===== config.mk =====
export PLATFORM = ihp-sg13g2
export DESIGN_NAME = cache_axi_read_bridge_flat
export DESIGN_NICKNAME = d
export VERILOG_FILES = /design/src/rtl/cache_axi_read_bridge_if.sv /design/src/rtl/cache_axi_read_bridge.sv /design/src/flat_wrapper.sv
export SDC_FILE = /design/constraint.sdc
export NUM_CORES = 1
export LEC_CHECK = 0
export CORE_ASPECT_RATIO = 2
export CORE_UTILIZATION = 61
export DETAILED_ROUTE_END_ITERATION = 10
export DONT_BUFFER_PORTS = 1
export PLACE_DENSITY_LB_ADDON = 0.12
export SLEW_MARGIN = 15
export SYNTH_ARGS = -nofsm -noshare
export SYNTH_HDL_FRONTEND = slang
export SYNTH_SLANG_ARGS = --single-unit

===== constraint.sdc =====
create_clock -name clk_i -period 1.4 [get_ports clk_i]
set_input_delay 0.07 -clock clk_i [delete_from_list [all_inputs] [get_ports clk_i]]
set_output_delay 0.07 -clock clk_i [all_outputs]
set_load 0.02 [all_outputs]

===== src/rtl/cache_axi_read_bridge_if.sv =====
// AXI4-Lite read-address / read-data channel bundle between the bridge and the
// memory-side slave. Signal names keep the m_axi_ prefix of the master side.
interface cache_axi_read_bridge_if #(
    parameter int ADDR_WIDTH = 32,
    parameter int DATA_WIDTH = 32
);
    logic [ADDR_WIDTH-1:0] m_axi_araddr;
    logic                  m_axi_arvalid;
    logic                  m_axi_arready;
    logic [2:0]            m_axi_arprot;
    logic [DATA_WIDTH-1:0] m_axi_rdata;
    logic [1:0]            m_axi_rresp;
    logic                  m_axi_rvalid;
    logic                  m_axi_rready;

    modport master (
        output m_axi_araddr, m_axi_arvalid, m_axi_arprot, m_axi_rready,
        input  m_axi_arready, m_axi_rdata, m_axi_rresp, m_axi_rvalid
    );

    modport slave (
        input  m_axi_araddr, m_axi_arvalid, m_axi_arprot, m_axi_rready,
        output m_axi_arready, m_axi_rdata, m_axi_rresp, m_axi_rvalid
    );
endinterface


===== src/rtl/cache_axi_read_bridge.sv =====
// Single-word cache miss fetch bridge: turns the cache's start pulse into one
// AXI4-Lite read and returns the word with a one-cycle rdy pulse. A HOLD state
// presents the new word one cycle before rdy so the cache's delayed data
// sample lines up with the pulse. One transaction in flight at a time.
module cache_axi_read_bridge #(
    parameter int         ADDR_WIDTH = 32,
    parameter int         DATA_WIDTH = 32,
    parameter logic [2:0] ARPROT_VAL = 3'b000
) (
    input  logic                  clk_i,
    input  logic                  rst_i,
    input  logic                  start_i,
    input  logic [ADDR_WIDTH-1:0] address_i,
    output logic                  rdy_o,
    output logic [DATA_WIDTH-1:0] data_o,
    output logic                  err_o,
    output logic                  busy_o,
    cache_axi_read_bridge_if.master axi
);

    typedef enum logic [2:0] {
        S_IDLE,
        S_ADDR,
        S_RESP,
        S_HOLD,
        S_DONE
    } state_e;

    state_e                state_q, state_d;
    logic [ADDR_WIDTH-1:0] addr_q, addr_d;
    logic [DATA_WIDTH-1:0] data_q, data_d;
    logic                  err_q, err_d;
    logic                  arvalid_q, arvalid_d;
    logic                  rready_q, rready_d;
    logic                  rdy_q, rdy_d;
    logic                  busy_q, busy_d;

    // Next-state and datapath; handshake outputs are decoded from the next
    // state so they come straight out of flops.
    always_comb begin
        state_d = state_q;
        addr_d  = addr_q;
        data_d  = data_q;
        err_d   = err_q;
        case (state_q)
            S_IDLE: begin
                if (start_i) begin
                    // word-align the miss address
                    addr_d  = address_i & ~ADDR_WIDTH'(3);
                    state_d = S_ADDR;
                end
            end
            S_ADDR: begin
                if (axi.m_axi_arready) state_d = S_RESP;
            end
            S_RESP: begin
                if (axi.m_axi_rvalid) begin
                    data_d  = axi.m_axi_rdata;
                    err_d   = (axi.m_axi_rresp != 2'b00);
                    state_d = S_HOLD;
                end
            end
            S_HOLD:  state_d = S_DONE;
            S_DONE:  state_d = S_IDLE;
            default: state_d = S_IDLE;
        endcase
        arvalid_d = (state_d == S_ADDR);
        rready_d  = (state_d == S_RESP);
        rdy_d     = (state_d == S_DONE);
        busy_d    = (state_d != S_IDLE);
    end

    // State and output registers with synchronous reset.
    always_ff @(posedge clk_i) begin
        if (rst_i) begin
            state_q   <= S_IDLE;
            addr_q    <= '0;
            data_q    <= '0;
            err_q     <= 1'b0;
            arvalid_q <= 1'b0;
            rready_q  <= 1'b0;
            rdy_q     <= 1'b0;
            busy_q    <= 1'b0;
        end else begin
            state_q   <= state_d;
            addr_q    <= addr_d;
            data_q    <= data_d;
            err_q     <= err_d;
            arvalid_q <= arvalid_d;
            rready_q  <= rready_d;
            rdy_q     <= rdy_d;
            busy_q    <= busy_d;
        end
    end

    assign axi.m_axi_araddr  = addr_q;
    assign axi.m_axi_arvalid = arvalid_q;
    assign axi.m_axi_arprot  = ARPROT_VAL;
    assign axi.m_axi_rready  = rready_q;
    assign rdy_o             = rdy_q;
    assign data_o            = data_q;
    assign err_o             = err_q;
    assign busy_o            = busy_q;

endmodule


===== src/flat_wrapper.sv =====
// flat-port wrapper written by rule: the top's interface ports become plain ports
module cache_axi_read_bridge_flat 
#(
    parameter int         ADDR_WIDTH = 32,
    parameter int         DATA_WIDTH = 32,
    parameter logic [2:0] ARPROT_VAL = 3'b000
)
  (clk_i, rst_i, start_i, address_i, rdy_o, data_o, err_o, busy_o, axi_m_axi_araddr, axi_m_axi_arvalid, axi_m_axi_arprot, axi_m_axi_rready, axi_m_axi_arready, axi_m_axi_rdata, axi_m_axi_rresp, axi_m_axi_rvalid);
  cache_axi_read_bridge_if #(.ADDR_WIDTH(ADDR_WIDTH), .DATA_WIDTH(DATA_WIDTH)) axi_i ();
  input  logic clk_i;
  input  logic rst_i;
  input  logic start_i;
  input  logic [ADDR_WIDTH-1:0] address_i;
  output logic rdy_o;
  output logic [DATA_WIDTH-1:0] data_o;
  output logic err_o;
  output logic busy_o;
  output wire logic [$bits(axi_i.m_axi_araddr)-1:0] axi_m_axi_araddr;
  output wire logic [$bits(axi_i.m_axi_arvalid)-1:0] axi_m_axi_arvalid;
  output wire logic [$bits(axi_i.m_axi_arprot)-1:0] axi_m_axi_arprot;
  output wire logic [$bits(axi_i.m_axi_rready)-1:0] axi_m_axi_rready;
  input wire logic [$bits(axi_i.m_axi_arready)-1:0] axi_m_axi_arready;
  input wire logic [$bits(axi_i.m_axi_rdata)-1:0] axi_m_axi_rdata;
  input wire logic [$bits(axi_i.m_axi_rresp)-1:0] axi_m_axi_rresp;
  input wire logic [$bits(axi_i.m_axi_rvalid)-1:0] axi_m_axi_rvalid;
  assign axi_m_axi_araddr = axi_i.m_axi_araddr;
  assign axi_m_axi_arvalid = axi_i.m_axi_arvalid;
  assign axi_m_axi_arprot = axi_i.m_axi_arprot;
  assign axi_m_axi_rready = axi_i.m_axi_rready;
  assign axi_i.m_axi_arready = axi_m_axi_arready;
  assign axi_i.m_axi_rdata = axi_m_axi_rdata;
  assign axi_i.m_axi_rresp = axi_m_axi_rresp;
  assign axi_i.m_axi_rvalid = axi_m_axi_rvalid;
  cache_axi_read_bridge #(.ADDR_WIDTH(ADDR_WIDTH), .DATA_WIDTH(DATA_WIDTH), .ARPROT_VAL(ARPROT_VAL)) u_core (.clk_i(clk_i), .rst_i(rst_i), .start_i(start_i), .address_i(address_i), .rdy_o(rdy_o), .data_o(data_o), .err_o(err_o), .busy_o(busy_o), .axi(axi_i));
endmodule

==> results.yml <==
status:
  status: "finished, violations left"
  violations: "fanout limit"
placement:
  port_buffers: 0
  dpl_cell_area_um2: 6410
  placed_cells: 383
  place_congestion: 0.557
  place_hpwl_um: 9300
  place_ws_ns: 0.171
clocking:
  cts.clk_slew.worst_paths_ns: 0.03
  cts_tree: "built"
  clk_latency_ns: 0.33
  cts_buffer_depth: 2
  ctsRootBufferMaster: "buf_4"
  cts_made_buffers: 17
  clock_sinks: 69
  ctsHtreeMaxLevel: 4
logic_synthesis:
  yosysWarnings: 1
  ys_ff_latch: 69
  synth.avg_cell_area_um2: 18.8
  synth_area_um2: 5990
  synth.distinct_cells: 21
  ys_seq_area_share_pct: 56.4
  syn-instance-count: 319
die:
  die_x_um: 105
  taps: 0
  num_io_pins: 143
  die-height_um: 175
  row_count: 36
  start_util_pct: 63.3
  core_um2: 9470
  dieArea_um2: 18400
routing:
  first_pass_iters: 4
  dr_total_vias: 3044
  antenna_left: 0
  avgViaCountPerCell: 5.95
  wl_um: 16000
  post_drt_wl_per_cell_um: 31.2
  drt_iter0_drc: 182
  drc: 0
timing:
  hold_violations: 0
  fmax_mhz: 742
  maxSlewHeadroom_pct: 90.7
  fin_ws_ns: 0.0523
  worstMarginPinSlew_ns: 0.234
  rsz0062_at_grt: "false"
  post-route-period-util_pct: 96.3
  maxSlewViolCount: 0
  setup_viol: 0
  drv_fanout: 1
  fin_skew_ns: 0.00441
  min_period_ns: 1.35
  totalNegativeSetupSlack_ns: 0
grt:
  use_metal4_pct: 0.231
  grt_usage_pct: 11.9
  grt_pass1_wl_um: 23000
  use_metal2_pct: 34.4
  grt_max_degree: 64
  metal3_usage_pct: 15.2
  antenna_found_initial: 0
  overflow: 0
  grt_pass1_vias: 2974
  grt_busiest_layer: "Metal2"
setup_path:
  endpoint_kind: "flop"
  worstPathMaxFanout: 2
  start_kind: "flop"
  crit_type: "flop to flop"
  critPathArrivalTime_ns: 1.56
  worstPathRequired_ns: 1.62
cells_and_area:
  instances_no_fill: 512
  layout_commonest_cell: "dlygate4sd3_1"
  utilization_pct: 88.9
  diodes: 0
  regArea_um2: 3390
  fin_nets: 574
  final_area_um2: 8420
  multi_input_area_um2: 2220
  drive_gt1_share_pct: 7.42
  syn_to_final_growth_pct: 40.6
  nFillCells: 269
  final_cell_mix: "87 x dlygate4sd3_1, 69 x tiehi, 64 x dfrbpq_1"
power_and_ir_drop:
  p_int_mw: 3.96
  power_frac_clock_pct: 30.0
  pwr-share-seq_pct: 60.1
  swShare_pct: 17.6
  power_switching_uw: 847
  p_comb_share_pct: 9.9
  peakVddDrop_uv: 9800
  powerDensity_nw_per_um2: 570
  leakagePower_nw: 147
flow_run:
  cap_viol_max_count: 0
worst_hold_path:
  hp-class: "input pin to flop"
[power groups by stage]
| stage | clock, mW | combinational, mW | sequential (mW) |
|---|---|---|---|
| after floorplan | 0 | 0.274 | 2.88 |
| after global placement | 0 | 0.260 | 2.91 |
| after detailed placement | 0 | 0.267 | 2.91 |
| after CTS | 1.45 | 0.432 | 2.88 |
| after global routing | 1.55 | 0.508 | 2.89 |
| final | 1.44 | 0.475 | 2.89 |
[worst paths after layout]
| path | startpoint | to | slack (ns) | cells past startpoint |
|---|---|---|---|---|
| setup reg to reg | u_core.axi.m_axi_araddr[27]$_SDFFE_PP0P_ | u_core.axi.m_axi_araddr[27]$_SDFFE_PP0P_ | 0.05 | 4 |
| setup / recovery | u_core.axi.m_axi_araddr[27]$_SDFFE_PP0P_ | u_core.axi.m_axi_araddr[27]$_SDFFE_PP0P_ | 0.05 | 4 |
| hold / removal | axi_m_axi_rvalid | u_core.data_o[9]$_SDFFE_PP0P_ | 0.08 | 4 |
| hold reg to reg | u_core.state_q[1]$_SDFF_PP0_ | u_core.axi.m_axi_arvalid$_SDFF_PP0_ | 0.33 | 1 |
[cells by family after synthesis]
group / count (synthesis) / share of synthesized area (%)
simple gates: 110 / 16.8
compound gates: 68 / 10.3
mux: 32 / 9.72
flops: 69 / 56.4
other cells: 2 / 0.242
buf+inv: 38 / 6.54
[cell type report]
class,count,area share [%]
Clock buffer,17,4.65
Inverter,1,0.0646
Timing Repair Buffer,130,21.6
Sequential cell,69,40.2
Tie cell,74,6.38
Multi-Input combinational cell,210,26.3
Clock inverter,11,0.711
[repair_timing]
item | in CTS | in global routing
setup endpoints to repair | 0 | 8
resized for setup | 0 | 11
hold buffers | 86 | 1
setup buffers | 0 | 3
hold endpoints to repair | 69 | 4
[sequential cells by signal (all words and copies together), names as in the netlist]
signal / flops
u_core.axi.m_axi_rready: 1
u_core.state_q: 3
u_core.busy_o: 1
u_core.data_o: 32
u_core.axi.m_axi_arvalid: 1
u_core.axi.m_axi_araddr: 30
u_core.err_o: 1
[synthesized netlist by cell type]
cell type  count  area, um^2
or2_1          1        9.07
buf_1         24         174
nor4_2         1        21.8
nor2_1         2        14.5
tiehi          1        7.26
a21oi_1       36         327
buf_16         1        45.4
o21ai_1       32         290
dfrbpq_1      69        3380
nor4_1         1        10.9
nor3_1         3        27.2
nand2b_1       5        45.4
mux2_1        31         562
nor2b_1       63         572
buf_8          4        94.3
tielo          1        7.26
buf_2          8        72.6
nand2_1        2        14.5
nand3_1       32         290
inv_1          1        5.44
mux2_2         1        20.0
[per-stage QoR]
stage | power [mW] | hold WS, ns
after floorplan | 3.16 | 0.179
after global placement | 3.17 | 0.157
after detailed placement | 3.18 | 0.154
after CTS | 4.77 | 0.00138
after global routing | 4.95 | 0.0693
final | 4.81 | 0.0820
[routing by layer]
layer   vias up  wire [um]
Metal1     1442          -
Metal2     1489       9530
Metal3      109       5880
Metal4        4        569
Metal5        -         13
[critical path: stages, from the launching register on]
cell	delay [ns]
dfrbpq_1	0.25
nor2b_1	0.14
dlygate4sd3_1	0.39
mux2_1	0.09
dlygate4sd3_1	0.36
Power figures use the tool's default switching activity.
